File: src/rtl/mem_arbiter_if.sv
// Bus bundle between the LC-3 memory users (CPU port, debug/loader port)
// and the shared single-port RAM. The arbiter sits on the slave modport;
// whatever drives the requests and models the RAM uses the master modport.
interface mem_arbiter_if #(
  parameter int AW = 16,
  parameter int DW = 16
);
  logic          cpu_halt;
  logic          cpu_req;
  logic          cpu_we;
  logic [AW-1:0] cpu_addr;
  logic [DW-1:0] cpu_wdata;
  logic [DW-1:0] cpu_rdata;
  logic          cpu_ready;

  logic          dbg_req;
  logic          dbg_we;
  logic [AW-1:0] dbg_addr;
  logic [DW-1:0] dbg_wdata;
  logic [DW-1:0] dbg_rdata;
  logic          dbg_ack;

  logic          mem_en;
  logic          mem_we;
  logic [AW-1:0] mem_addr;
  logic [DW-1:0] mem_wdata;
  logic [DW-1:0] mem_rdata;

  modport slave (
    input  cpu_halt, cpu_req, cpu_we, cpu_addr, cpu_wdata,
    output cpu_rdata, cpu_ready,
    input  dbg_req, dbg_we, dbg_addr, dbg_wdata,
    output dbg_rdata, dbg_ack,
    output mem_en, mem_we, mem_addr, mem_wdata,
    input  mem_rdata
  );

  modport master (
    output cpu_halt, cpu_req, cpu_we, cpu_addr, cpu_wdata,
    input  cpu_rdata, cpu_ready,
    output dbg_req, dbg_we, dbg_addr, dbg_wdata,
    input  dbg_rdata, dbg_ack,
    input  mem_en, mem_we, mem_addr, mem_wdata,
    output mem_rdata
  );
endinterface

File: src/rtl/mem_arbiter.sv
// Arbiter sharing the single-port LC-3 RAM between the CPU memory port and
// the debug/program-loader port. Each access walks IDLE -> ACCESS -> WAIT ->
// RESP, so every access (read or write) has the same fixed latency.
// CPU wins by default; the loader wins while the CPU is halted.
// Optional: define MEM_ARB_STARVE_GUARD_EN to force a loader grant after
// STARVE consecutive CPU grants taken while the loader was waiting.
module mem_arbiter #(
  parameter int AW     = 16,
  parameter int DW     = 16,
  parameter int RD_LAT = 1,
  parameter int STARVE = 4
) (
  input  logic         clk,
  input  logic         rst,
  mem_arbiter_if.slave bus
);

  // Catch illegal configurations at elaboration; the counters are 3 bits wide.
  if (RD_LAT < 1 || RD_LAT > 7) begin : g_badRdLat
    $error("mem_arbiter: RD_LAT must be within 1..7");
  end
  if (STARVE < 1 || STARVE > 7) begin : g_badStarve
    $error("mem_arbiter: STARVE must be within 1..7");
  end

  localparam logic [2:0] LAT_INIT = 3'(RD_LAT);

  typedef enum logic [1:0] {
    IDLE   = 2'd0,
    ACCESS = 2'd1,
    WAIT   = 2'd2,
    RESP   = 2'd3
  } arbState_t;

  arbState_t     r_state;
  arbState_t     w_nextState;
  logic          r_owner;
  logic          r_we;
  logic [AW-1:0] r_addr;
  logic [DW-1:0] r_wdata;
  logic [DW-1:0] r_cpuRdata;
  logic [DW-1:0] r_dbgRdata;
  logic [2:0]    r_latCnt;
  logic          w_grant;
  logic          w_grantDbg;

`ifdef MEM_ARB_STARVE_GUARD_EN
  localparam logic [2:0] STARVE_LIM = 3'(STARVE);

  logic [2:0] r_starveCnt;
  logic       w_starveHit;

  assign w_starveHit = (r_starveCnt >= STARVE_LIM);

  // Count CPU grants taken while the loader waits; any loader grant or an idle loader clears it.
  always_ff @(posedge clk or negedge rst) begin
    if (!rst) begin
      r_starveCnt <= 3'd0;
    end else if (r_state == IDLE) begin
      if (!bus.dbg_req) begin
        r_starveCnt <= 3'd0;
      end else if (w_grant && w_grantDbg) begin
        r_starveCnt <= 3'd0;
      end else if (w_grant) begin
        r_starveCnt <= r_starveCnt + 3'd1;
      end
    end
  end
`endif

  // Grant decision, only acted on in IDLE: halted CPU yields, else CPU first, else loader.
  always_comb begin
    w_grant    = 1'b0;
    w_grantDbg = 1'b0;
    if (bus.cpu_halt && bus.dbg_req) begin
      w_grant    = 1'b1;
      w_grantDbg = 1'b1;
    end
`ifdef MEM_ARB_STARVE_GUARD_EN
    else if (w_starveHit && bus.dbg_req) begin
      w_grant    = 1'b1;
      w_grantDbg = 1'b1;
    end
`endif
    else if (bus.cpu_req) begin
      w_grant = 1'b1;
    end else if (bus.dbg_req) begin
      w_grant    = 1'b1;
      w_grantDbg = 1'b1;
    end
  end

  // Next-state sequencing of one access; WAIT lasts RD_LAT cycles.
  always_comb begin
    w_nextState = r_state;
    case (r_state)
      IDLE:    if (w_grant) w_nextState = ACCESS;
      ACCESS:  w_nextState = WAIT;
      WAIT:    if (r_latCnt == 3'd1) w_nextState = RESP;
      RESP:    w_nextState = IDLE;
      default: w_nextState = IDLE;
    endcase
  end

  // State register; an async reset aborts any access in flight.
  always_ff @(posedge clk or negedge rst) begin
    if (!rst) begin
      r_state <= IDLE;
    end else begin
      r_state <= w_nextState;
    end
  end

  // Latch the granted request, run the latency counter and capture read data for the owner.
  always_ff @(posedge clk or negedge rst) begin
    if (!rst) begin
      r_owner    <= 1'b0;
      r_we       <= 1'b0;
      r_addr     <= '0;
      r_wdata    <= '0;
      r_cpuRdata <= '0;
      r_dbgRdata <= '0;
      r_latCnt   <= 3'd0;
    end else begin
      case (r_state)
        IDLE: begin
          if (w_grant) begin
            r_owner <= w_grantDbg;
            r_we    <= w_grantDbg ? bus.dbg_we    : bus.cpu_we;
            r_addr  <= w_grantDbg ? bus.dbg_addr  : bus.cpu_addr;
            r_wdata <= w_grantDbg ? bus.dbg_wdata : bus.cpu_wdata;
          end
        end
        ACCESS: begin
          r_latCnt <= LAT_INIT;
        end
        WAIT: begin
          r_latCnt <= r_latCnt - 3'd1;
          if (r_latCnt == 3'd1 && !r_we) begin
            if (r_owner) begin
              r_dbgRdata <= bus.mem_rdata;
            end else begin
              r_cpuRdata <= bus.mem_rdata;
            end
          end
        end
        default: begin
        end
      endcase
    end
  end

  assign bus.mem_en    = (r_state == ACCESS);
  assign bus.mem_we    = (r_state == ACCESS) && r_we;
  assign bus.mem_addr  = r_addr;
  assign bus.mem_wdata = r_wdata;
  assign bus.cpu_ready = (r_state == RESP) && !r_owner;
  assign bus.dbg_ack   = (r_state == RESP) && r_owner;
  assign bus.cpu_rdata = r_cpuRdata;
  assign bus.dbg_rdata = r_dbgRdata;

endmodule
File: src/flat_wrapper.sv
// flat-port wrapper written by rule: the top's interface ports become plain ports
module mem_arbiter_flat 
#(
  parameter int AW     = 16,
  parameter int DW     = 16,
  parameter int RD_LAT = 1,
  parameter int STARVE = 4
)
  (clk, rst, bus_cpu_halt, bus_cpu_req, bus_cpu_we, bus_cpu_addr, bus_cpu_wdata, bus_cpu_rdata, bus_cpu_ready, bus_dbg_req, bus_dbg_we, bus_dbg_addr, bus_dbg_wdata, bus_dbg_rdata, bus_dbg_ack, bus_mem_en, bus_mem_we, bus_mem_addr, bus_mem_wdata, bus_mem_rdata);
  mem_arbiter_if #(.AW(AW), .DW(DW)) bus_i ();
  input  logic clk;
  input  logic rst;
  input wire logic [$bits(bus_i.cpu_halt)-1:0] bus_cpu_halt;
  input wire logic [$bits(bus_i.cpu_req)-1:0] bus_cpu_req;
  input wire logic [$bits(bus_i.cpu_we)-1:0] bus_cpu_we;
  input wire logic [$bits(bus_i.cpu_addr)-1:0] bus_cpu_addr;
  input wire logic [$bits(bus_i.cpu_wdata)-1:0] bus_cpu_wdata;
  output wire logic [$bits(bus_i.cpu_rdata)-1:0] bus_cpu_rdata;
  output wire logic [$bits(bus_i.cpu_ready)-1:0] bus_cpu_ready;
  input wire logic [$bits(bus_i.dbg_req)-1:0] bus_dbg_req;
  input wire logic [$bits(bus_i.dbg_we)-1:0] bus_dbg_we;
  input wire logic [$bits(bus_i.dbg_addr)-1:0] bus_dbg_addr;
  input wire logic [$bits(bus_i.dbg_wdata)-1:0] bus_dbg_wdata;
  output wire logic [$bits(bus_i.dbg_rdata)-1:0] bus_dbg_rdata;
  output wire logic [$bits(bus_i.dbg_ack)-1:0] bus_dbg_ack;
  output wire logic [$bits(bus_i.mem_en)-1:0] bus_mem_en;
  output wire logic [$bits(bus_i.mem_we)-1:0] bus_mem_we;
  output wire logic [$bits(bus_i.mem_addr)-1:0] bus_mem_addr;
  output wire logic [$bits(bus_i.mem_wdata)-1:0] bus_mem_wdata;
  input wire logic [$bits(bus_i.mem_rdata)-1:0] bus_mem_rdata;
  assign bus_i.cpu_halt = bus_cpu_halt;
  assign bus_i.cpu_req = bus_cpu_req;
  assign bus_i.cpu_we = bus_cpu_we;
  assign bus_i.cpu_addr = bus_cpu_addr;
  assign bus_i.cpu_wdata = bus_cpu_wdata;
  assign bus_cpu_rdata = bus_i.cpu_rdata;
  assign bus_cpu_ready = bus_i.cpu_ready;
  assign bus_i.dbg_req = bus_dbg_req;
  assign bus_i.dbg_we = bus_dbg_we;
  assign bus_i.dbg_addr = bus_dbg_addr;
  assign bus_i.dbg_wdata = bus_dbg_wdata;
  assign bus_dbg_rdata = bus_i.dbg_rdata;
  assign bus_dbg_ack = bus_i.dbg_ack;
  assign bus_mem_en = bus_i.mem_en;
  assign bus_mem_we = bus_i.mem_we;
  assign bus_mem_addr = bus_i.mem_addr;
  assign bus_mem_wdata = bus_i.mem_wdata;
  assign bus_i.mem_rdata = bus_mem_rdata;
  mem_arbiter #(.AW(AW), .DW(DW), .RD_LAT(RD_LAT), .STARVE(STARVE)) u_core (.clk(clk), .rst(rst), .bus(bus_i));
endmodule
File: config.mk
export PLATFORM = asap7
export DESIGN_NAME = mem_arbiter_flat
export DESIGN_NICKNAME = d
export VERILOG_FILES = /design/src/rtl/mem_arbiter_if.sv /design/src/rtl/mem_arbiter.sv /design/src/flat_wrapper.sv
export SDC_FILE = /design/constraint.sdc
export NUM_CORES = 1
export LEC_CHECK = 0
export ABC_AREA = 1
export BUFFER_PORTS_ARGS = -buffer_cell BUFx2_ASAP7_75t_R
export CAP_MARGIN = 0
export CORE_ASPECT_RATIO = 0.75
export CORE_UTILIZATION = 48
export CORNER = BC
export DETAILED_ROUTE_END_ITERATION = 6
export GPL_TIMING_DRIVEN = 0
export PLACE_DENSITY = 0.78
export SETUP_SLACK_MARGIN = 40.0
export SLEW_MARGIN = 20
export SYNTH_ARGS = -nofsm -noshare
export SYNTH_HDL_FRONTEND = slang
export SYNTH_SLANG_ARGS = --single-unit
File: constraint.sdc
# times in ps, capacitances in fF
create_clock -name clk -period 150 [get_ports clk]
set_input_delay 7.5 -clock clk [delete_from_list [all_inputs] [get_ports clk]]
set_output_delay 7.5 -clock clk [all_outputs]
set_load 5 [all_outputs]
==> out/results.txt, run 1 <==
RSZ-0062 raised after global routing = true
num rows = 36
register area share after synthesis = 0.434
pin count of the biggest net entering global routing = 72
I/O pins = 155
die footprint = 179 µm²
vias in the first global route = 6058
status = complete, but fails checks
Post-Syn Area = 62.0 µm²
Initial Util = 0.488
vias per inst = 6.48
core box area = 127 µm²
synth unique cells = 26
failing checks = negative setup slack
number of diodes = 0
slew margin rel. = 0.794
static leakage = 67.2 nW
Post-Syn Instances = 426
most common cell in the synthesized netlist = OAI21x1
worst setup path class = register to register
detailed-route via count = 7144
GRT overflow = 0
Die W = 15.1 µm
Least-Margin Pin Slew = 66.0 ps
layout cell share with drive strength beyond 1 = 0.592
area fraction of the dominant cell type after synthesis = 0.434
Setup Skew = 2.85 ps
area grow syn2layout = 87.7%
wire length of the first global-routing pass = 2970 µm
worst path arrival time = 210 ps
final WL = 2570 µm
Clock Latency Late Sink = 48 ps
type of origin of the critical path = register
total CTS buffers = 9
Wirelength per Cell = 2.33 µm
antenna viol nets, final = 0
Placed Area = 79.2 µm²
Final Net Count = 1112
pwr/cell area = 60100 mW/mm²
Mean Syn Cell Area = 0.145 µm²
DRT Pass-1 Iters = 4
Clock Tree Root = BUFx4
Required @ worst endpoint = 184 ps
worst hold path type = input port to register
ys async rst share = 1.00
Setup WS pre-CTS = -17.5 ps
Fin. Hold Viols = 0
Synth area leader = DFFASRHQNx1
Max Slew Vio Count = 0
Iter 0 DRT Violations = 113
fmax = 5.67 GHz
number of H-tree levels = 3
clock sinks = 71
gpl congestion = 0.555
Final setup viols = 73
highest net fanout along the worst path = 5
Die Ht = 11.8 µm
crit end category = register
Port Buf Inserts = 154
Synth top cells by count = OAI21x1, DFFASRHQNx1, NAND2x1
post-synthesis register bit count = 71
synth warn = 1
Synth Flop Type = DFFASRHQNx1
Total Power = 6.99 mW
DP HPWL = 1040 µm
DRC viols = 0
min Tclk post-route = 176 ps
worst setup margin = -26.3 ps
maxcap violations = 0
clk buf depth = 2
Final Cell Area = 116 µm²
CTS tree = done
Peak VDD IR = 17.5 mV
ranking of synthesized cells by area = DFFASRHQNx1, OAI21x1, NAND2x1
total track usage = 0.132
part of the cycle the worst path needs = 1.18
clk slew on worst S/H paths = 19 ps
where the power goes:
part           leakage, nW  internal, mW  switching (mW)  total, mW
logic                 57.4          2.40            2.59       4.99
registers             8.30          1.26           0.194       1.45
clock network         1.45         0.263           0.287      0.549
total                 67.2          3.92            3.07       6.99
metal layers:
| layer | global-route usage | routed length, µm | share of wire | vias up |
|---|---|---|---|---|
| M7 | 0 | 0 | 0 | - |
| M6 | 0 | 0 | 0 | 0 |
| M5 | 0.0446 | 193 | 0.075 | 0 |
| M4 | 0.0400 | 328 | 0.13 | 171 |
| M3 | 0.300 | 1340 | 0.52 | 783 |
| M2 | 0.255 | 710 | 0.28 | 3743 |
| M1 | - | - | - | 2447 |
worst max-delay path, stage by stage, from the launching register on:
cell,delay (ps)
DFFASRHQNx1,46
BUFx3,17
NAND2x1,9
AOI21x1,13
BUFx6f,20
BUFx12f,16
BUFx12f,13
OAI21x1,11
OAI21x1,12
stage by stage:
| stage | hold WS, ps | std cells | util | setup TNS, ps |
|---|---|---|---|---|
| finish | 1.92 | 1102 | 0.915 | -1347 |
| global route | 0.896 | 1102 | 0.915 | -1588 |
| CTS | -27.5 | 993 | 0.837 | -919 |
| detailed placement | 23.3 | 722 | 0.624 | -935 |
| global placement | 22.9 | 722 | 0.624 | -902 |
| floorplan | -9.40 | 496 | - | -327 |
registers in the layout, summed over array words and instances (netlist names):
| register | flops |
|---|---|
| u_core.bus.cpu_rdata | 16 |
| u_core.bus.dbg_rdata | 16 |
| u_core.bus.mem_addr | 16 |
| u_core.bus.mem_wdata | 16 |
| u_core.r_latCnt | 3 |
| u_core.r_state | 2 |
| u_core.r_owner | 1 |
| u_core.r_we | 1 |
path summary, 6_finish.rpt:
kind                                         start                 endpoint  slack (ps)  depth (start not counted)
max                              u_core.r_state[0]  u_core.bus.mem_wdata[5]         -26                          8
min                               bus_mem_rdata[5]  u_core.bus.cpu_rdata[5]           2                          5
max reg2reg                      u_core.r_state[0]  u_core.bus.mem_wdata[5]         -26                          8
min reg2reg                u_core.bus.cpu_rdata[4]  u_core.bus.cpu_rdata[4]          49                          3
max in group asynchronous                      rst  u_core.bus.dbg_rdata[6]          86                          6
min in group asynchronous                      rst  u_core.bus.cpu_rdata[1]           9                          5
layout by cell type, fill, tap and decap left out:
cell type,synthesis,routed
BUFx2,1,321
BUFx3,10,159
OAI21x1,100,100
DFFASRHQNx1,71,71
TIEHIx1,1,71
NAND2x1,69,62
INVx1,67,43
BUFx6f,10,43
NOR2x1,37,37
NAND3x1,33,30
INVx2,4,26
BUFx12f,3,19
BUFx4,0,9
NAND2x2,1,8
INVx4,2,4
NAND3x2,1,4
AO21x1,3,3
BUFx8,0,2
INVx3,0,2
BUFx16f,0,2
AND3x2,0,1
INVx6,0,1
AND3x4,0,1
OA21x2,1,1
AOI21x1,1,1
INVx8,0,1
NOR3x2,0,1
AND3x1,3,1
NOR2x2,1,1
BUFx4f,2,1
OR2x2,1,1
XNOR2x2,1,1
OAI22x1,1,1
BUFx12,0,1
cell type report:
class | instances | area, µm²
buffer | 27 | 4.67
clock buffer | 12 | 1.50
clock inverter | 4 | 0.321
fill | 347 | 10.7
inverter | 73 | 3.83
multi-input combinational | 254 | 29.2
sequential | 71 | 26.9
tap | 72 | 2.10
tie | 71 | 3.11
timing repair buffer | 518 | 44.7
what timing repair did:
action | 4_1_cts | 5_1_grt
hold endpoints to repair | 65 | 104
setup buffers | 80 | 38
hold buffers | 166 | 69
gates resized for setup | 180 | 22
endpoints found under the setup margin | 139 | 139
pin swaps | 21 | 9
gates cloned | 9 | 0
logic make-up after synthesis:
family	synth area share
simple gates	0.253
compound gates	0.198
buf+inv	0.111
flops	0.434
xor+xnor	0.00259
other cells	0.000706
Power figures use the tool's default switching activity.
==> run 2: changes to the inputs <==
Settings changed: CORE_UTILIZATION 48 to 49, CTS_BUF_LIST set to BUFx4_ASAP7_75t_R BUFx8_ASAP7_75t_R, GPL_TIMING_DRIVEN 0 to not set, PLACE_DENSITY 0.78 to 0.8, SLEW_MARGIN 20 to not set.
==> run 2 against run 1 <==
Effect of this change: the flow finishes with violations (negative hold slack, negative setup slack); power increased by 1.6%; core utilization increased by 3.5 points; clock power decreased by 6.7%; worst hold slack got worse by 3.0 ps; sequential share of layout area increased by 0.061 points; critical path type is now register to primary output; largest power group unchanged; highest routed layer unchanged.
==> out/results.txt, run 2 (synthesis gave the netlist of run 1 again) <==
DP HPWL = 1040 µm (-0.20%)
Final Net Count = 1098 (-1.3%)
vias in the first global route = 6068 (+0.17%)
Clock Latency Late Sink = 48 ps (about the same)
gpl congestion = 0.619 (+11%)
RSZ-0062 raised after global routing = true
clk buf depth = 2 (unchanged)
slew margin rel. = 0.731 (-0.0624)
Switching Share = 0.448 (+0.00911)
layout cell share with drive strength beyond 1 = 0.634 (+0.0416)
sw power = 3.19 mW (+3.7%)
worst hold margin = -1.11 ps (-3.03 ps)
Fin. Hold Viols = 1 (+1)
worst setup path class = register to primary output
Comb pwr share = 0.718 (+0.004)
worst hold path type = input port to register
pwr/cell area = 61300 mW/mm² (+1.9%)
Peak VDD IR = 18.3 mV (+4.9%)
number of H-tree levels = 3 (unchanged)
pin count of the biggest net entering global routing = 34 (-53%)
Max Slew Vio Count = 0 (unchanged)
Setup Skew = 3.60 ps (+0.743 ps)
status = complete, but fails checks
min Tclk post-route = 184 ps (+7.56 ps)
part of the cycle the worst path needs = 1.23 (+0.0504)
I/O pins = 155 (unchanged)
Die W = 15.0 µm (-0.89%)
Port Buf Inserts = 154 (unchanged)
wire length of the first global-routing pass = 3060 µm (+3.2%)
Layout fillers = 260 (-25%)
clock sinks = 71 (unchanged)
most frequent cells in the layout = BUFx2, BUFx3, OAI21x1
sequential share of power = 0.210 (+0.002)
DRT Pass-1 Iters = 4 (unchanged)
highest net fanout along the worst path = 3 (-2)
Die Ht = 11.7 µm (-0.86%)
Final Cell Area = 116 µm² (-0.26%)
Setup WS pre-CTS = -8.00 ps (+9.55 ps)
area grow syn2layout = 87.2%
final WL = 2680 µm (+4.0%)
DRC viols = 0 (unchanged)
clock share of power = 0.072 (-0.007)
commonest non-fill, non-tap cell in the layout = BUFx2
Iter 0 DRT Violations = 145 (+28%)
static leakage = 67.8 nW (+0.91%)
Total Power = 7.10 mW (+1.6%)
num rows = 35 (-2.8%)
die footprint = 176 µm² (-1.7%)
vias per inst = 6.52 (+0.59%)
setup TNS = -1789 ps (-441 ps)
Wirelength per Cell = 2.46 µm (+5.5%)
failing checks = negative hold slack, negative setup slack
CTS tree = done
worst setup margin = -33.8 ps (-7.56 ps)
maxcap violations = 0 (unchanged)
total track usage = 0.137 (+0.00494)
type of origin of the critical path = register
Pint = 3.92 mW (about the same)
Least-Margin Pin Slew = 86.0 ps (+20.0 ps)
clk slew on worst S/H paths = 19 ps (about the same)
crit end category = primary output
worst path arrival time = 176 ps (-34 ps)
GRT overflow = 0 (unchanged)
fmax = 5.44 GHz (-4.1%)
detailed-route via count = 7082 (-0.87%)
Required @ worst endpoint = 143 ps (-41 ps)
Placed Area = 79.1 µm² (-0.18%)
Initial Util = 0.508 (+0.0202)
Final setup viols = 74 (+1.4%)
antenna viol nets, final = 0 (unchanged)
Clock Tree Root = BUFx4
total CTS buffers = 9 (unchanged)
core box area = 122 µm² (-4.0%)
number of diodes = 0 (unchanged)
-- run 2: changes by cell type in the layout (fill, tap and decap cells not counted), moves of 2 or more --
| cell | before | now |
|---|---|---|
| BUFx12f | 19 | 11 |
| BUFx16f | 2 | 0 |
| BUFx3 | 159 | 129 |
| BUFx4 | 9 | 12 |
| BUFx6f | 43 | 67 |
| INVx1 | 43 | 22 |
| INVx2 | 26 | 49 |
| INVx4 | 4 | 2 |
| NAND2x1 | 62 | 33 |
| NAND2x2 | 8 | 37 |
| NAND3x1 | 30 | 33 |
| NAND3x2 | 4 | 1 |
| NOR2x1 | 37 | 35 |
| NOR2x2 | 1 | 3 |
-- run 2: repair_timing --
action,in CTS,in global routing
setup endpoints to repair,139,139
pin swaps,8,24
setup buffers,64,36
hold buffers,165,70
cloned,7,0
resized for setup,265,20
endpoints found under the hold margin,83,32
-- run 2: through the flow --
| stage | std cells | utilization | hold WS (ps) |
|---|---|---|---|
| CTS | 980 | 0.877 | -26.6 |
| floorplan | 496 | - | -9.40 |
| detailed placement | 728 | 0.648 | 19.3 |
| global route | 1086 | 0.951 | -0.0322 |
| finish | 1086 | 0.951 | -1.11 |
| global placement | 728 | 0.648 | 18.1 |
-- run 2: path summary, 6_finish.rpt --
path                                               from                        to  slack (ps)  cells past startpoint
worst min register to register  u_core.bus.dbg_rdata[9]   u_core.bus.dbg_rdata[9]          56                      4
max in group asynchronous                           rst  u_core.bus.dbg_rdata[13]         111                      5
worst min-delay path                   bus_cpu_wdata[1]   u_core.bus.mem_wdata[1]          -1                      5
min in group asynchronous                           rst    u_core.bus.mem_addr[3]          11                      5
worst max-delay path                  u_core.r_state[0]                bus_mem_we         -34                      7
worst max register to register        u_core.r_state[1]    u_core.bus.mem_addr[1]         -33                      9
-- run 2: area by class of cell --
cell class | instances | area, µm² | share of cell area
flip-flops and latches | 71 | 26.9 | 0.232
inverters | 73 | 4.08 | 0.0352
well taps | 70 | 2.04 | 0.0176
repair buffers | 531 | 47.8 | 0.412
clock inverters | 3 | 0.204 | 0.00176
multi-input cells | 254 | 30.4 | 0.262
clock buffers | 13 | 1.47 | 0.0127
tie cells | 71 | 3.11 | 0.0268
-- run 2: critical path: stages, from the launching register on --
cell	delay [ps]
DFFASRHQNx1	45
BUFx3	18
INVx3	6
BUFx6f	13
NAND2x2	9
BUFx6f	14
NOR2x2	7
BUFx6f	14
-- run 2: power by group through the flow --
stage                     combinational (mW)  sequential, mW  clock, mW
after floorplan                         2.41            1.42          0
after global placement                  3.03            1.42          0
after detailed placement                3.06            1.42          0
after CTS                               4.52            1.45      0.496
after global routing                    5.21            1.50      0.525
final                                   5.10            1.49      0.512
-- run 2: metal layers --
metal / GRT usage / up-vias / wire length, µm
M7: 0 / - / 0
M6: 0 / 0 / 0
M5: 0.0385 / 0 / 191
M4: 0.0411 / 171 / 331
M3: 0.314 / 778 / 1450
M2: 0.270 / 3710 / 706
M1: - / 2423 / -
==> run 3: changes to the inputs <==
Settings changed: GPL_ROUTABILITY_DRIVEN set to 1, MAX_ROUTING_LAYER set to M5.
==> run 3 against run 2 <==
Effect of this change: fmax is 0.31% lower; flip-flop and latch count unchanged; non-clock buffer count rose by 4; critical path depth up 2; largest power group unchanged; first-iteration DRC count increased by 14%; the run still ends with negative hold slack, negative setup slack unresolved.
==> out/results.txt, run 3 (synthesis gave the netlist of run 1 again) <==
DRT Pass-1 Iters = 6 (+2)
commonest non-fill, non-tap cell in the layout = BUFx2
Final setup viols = 74 (unchanged)
DP Cell Count = 727 (-0.14%)
core box area = 122 µm² (unchanged)
Port Buf Inserts = 154 (unchanged)
Die Ht = 11.7 µm (unchanged)
Layout Cells excl Fill = 1088 (+0.18%)
final WL = 2500 µm (-6.5%)
Reg2Reg Launch Point = u_core.r_state[0]
worst path arrival time = 218 ps (+42 ps)
failing checks = negative hold slack, negative setup slack
static leakage = 64.2 nW (-5.2%)
CP startpoint = u_core.r_state[0]
gpl congestion = 0.676 (+9.2%)
slew margin rel. = 0.753 (+0.0215)
Final Cell Area = 113 µm² (-2.5%)
type of origin of the critical path = register
clock sinks = 71 (unchanged)
crit end category = register
clk buf depth = 2 (unchanged)
worst hold margin = -0.506 ps (+0.604 ps)
pwr/cell area = 59700 mW/mm² (-2.5%)
total CTS buffers = 9 (unchanged)
WL M2 = 679 µm (-3.8%)
Clock Tree Root = BUFx4
Worst Hold Depth = 5 (unchanged)
length in cells of the worst reg-to-reg path = 9 (unchanged)
worst hold path type = input port to register
GRT overflow = 0 (unchanged)
Max Slew Vio Count = 0 (unchanged)
highest net fanout along the worst path = 7 (+4)
sequential cell area = 26.9 µm² (unchanged)
Iter 0 DRT Violations = 165 (+14%)
Setup Skew = 2.71 ps (-0.890 ps)
pin count of the biggest net entering global routing = 34 (unchanged)
number of H-tree levels = 3 (unchanged)
worst setup margin = -34.4 ps (-0.577 ps)
vias in the first global route = 5932 (-2.2%)
wire length of the first global-routing pass = 2930 µm (-4.4%)
DRC viols = 0 (unchanged)
fmax = 5.42 GHz (-0.31%)
DP HPWL = 1050 µm (+0.53%)
I/O pins = 155 (unchanged)
maxcap violations = 0 (unchanged)
status = complete, but fails checks
area grow syn2layout = 82.6%
layout cell share with drive strength beyond 1 = 0.589 (-0.0445)
Clock Latency Late Sink = 47 ps (about the same)
routed wl M3 = 1350 µm (-7.0%)
worst setup path class = register to register
Layout fillers = 332 (+28%)
part of the cycle the worst path needs = 1.23 (+0.00385)
Placed Area = 79.0 µm² (about the same)
Peak VDD IR = 18.1 mV (-0.87%)
Die W = 15.0 µm (unchanged)
antenna viol nets, final = 0 (unchanged)
Final Net Count = 1102 (+0.36%)
M4 Wirelength = 316 µm (-4.5%)
most frequent cells in the layout = BUFx2, BUFx3, OAI21x1
Initial Util = 0.508 (unchanged)
Least-Margin Pin Slew = 79.1 ps (-6.87 ps)
footprint of the multi-input gates = 29.0 µm² (-4.6%)
min Tclk post-route = 184 ps (+0.577 ps)
number of diodes = 0 (unchanged)
vias per inst = 6.38 (-2.2%)
RSZ-0062 raised after global routing = true
hold path startpoint = bus_cpu_addr[15]
total track usage = 0.170 (+0.0336)
CTS tree = done
die footprint = 176 µm² (unchanged)
Required @ worst endpoint = 184 ps (+41 ps)
Wirelength per Cell = 2.30 µm (-6.7%)
clk slew on worst S/H paths = 17 ps (-2 ps)
Fin. Hold Viols = 1 (unchanged)
detailed-route via count = 6940 (-2.0%)
num rows = 35 (unchanged)
==> run 3: critical path, cell delays in order, from the launching register on <==
cell and delay (ps):
DFFASRHQNx1 45, BUFx3 17, BUFx3 12, NAND2x1 10, AOI21x1 16, BUFx6f 20
INVx8 11, BUFx12f 17, NAND2x1 9, OAI21x1 7
==> run 3: power breakdown <==
| group | switching (mW) | total (mW) | internal (mW) |
|---|---|---|---|
| Combinational | 2.53 | 4.81 | 2.28 |
| Sequential | 0.200 | 1.46 | 1.26 |
| Clock | 0.246 | 0.482 | 0.236 |
| Total | 2.98 | 6.76 | 3.78 |
==> run 3: through the flow <==
| step | utilization | hold WS [ps] | setup TNS, ps | total power, mW | worst slack, ps |
|---|---|---|---|---|---|
| 2_1_floorplan | - | -9.40 | -327 | 3.83 | -5.85 |
| 3_3_place_gp | 0.648 | 18.1 | -191 | 4.45 | -5.34 |
| 3_5_place_dp | 0.648 | 18.6 | -291 | 4.48 | -7.66 |
| 4_1_cts | 0.848 | -25.9 | -904 | 6.11 | -28.3 |
| 5_1_grt | 0.927 | -0.411 | -2260 | 6.91 | -40.7 |
| 6_report | 0.927 | -0.506 | -1980 | 6.76 | -34.4 |
==> run 3: layer usage <==
metal | global-route usage | part of all wire
M2 | 0.262 | 0.27
M3 | 0.292 | 0.54
M4 | 0.0407 | 0.13
M5 | 0.0408 | 0.064
M6 | - | 0
M7 | - | 0
==> run 3: path summary, 6_finish.rpt <==
path                                            end  slack [ps]
hold / removal              u_core.bus.mem_addr[15]        -0.5
hold reg to reg             u_core.bus.cpu_rdata[9]          56
max in group asynchronous  u_core.bus.dbg_rdata[13]         121
setup / recovery           u_core.bus.mem_wdata[15]         -34
min in group asynchronous  u_core.bus.mem_wdata[13]           1
setup reg to reg           u_core.bus.mem_wdata[15]         -34
==> run 3: area by class of cell <==
type	instances	share of cell area
multi-input combinational	254	0.256
clock buffer	13	0.0130
clock inverter	1	0.000516
sequential	71	0.238
tie	71	0.0275
timing repair buffer	535	0.413
inverter	73	0.0334
tap	70	0.0180
==> run 3: what timing repair did <==
action / CTS / global route
cloned: 8 / 1
hold buffers: 164 / 68
hold endpoints to repair: 83 / 31
pin swaps: 4 / 7
setup buffers: 64 / 42
resized for setup: 176 / 22
endpoints found under the setup margin: 139 / 139
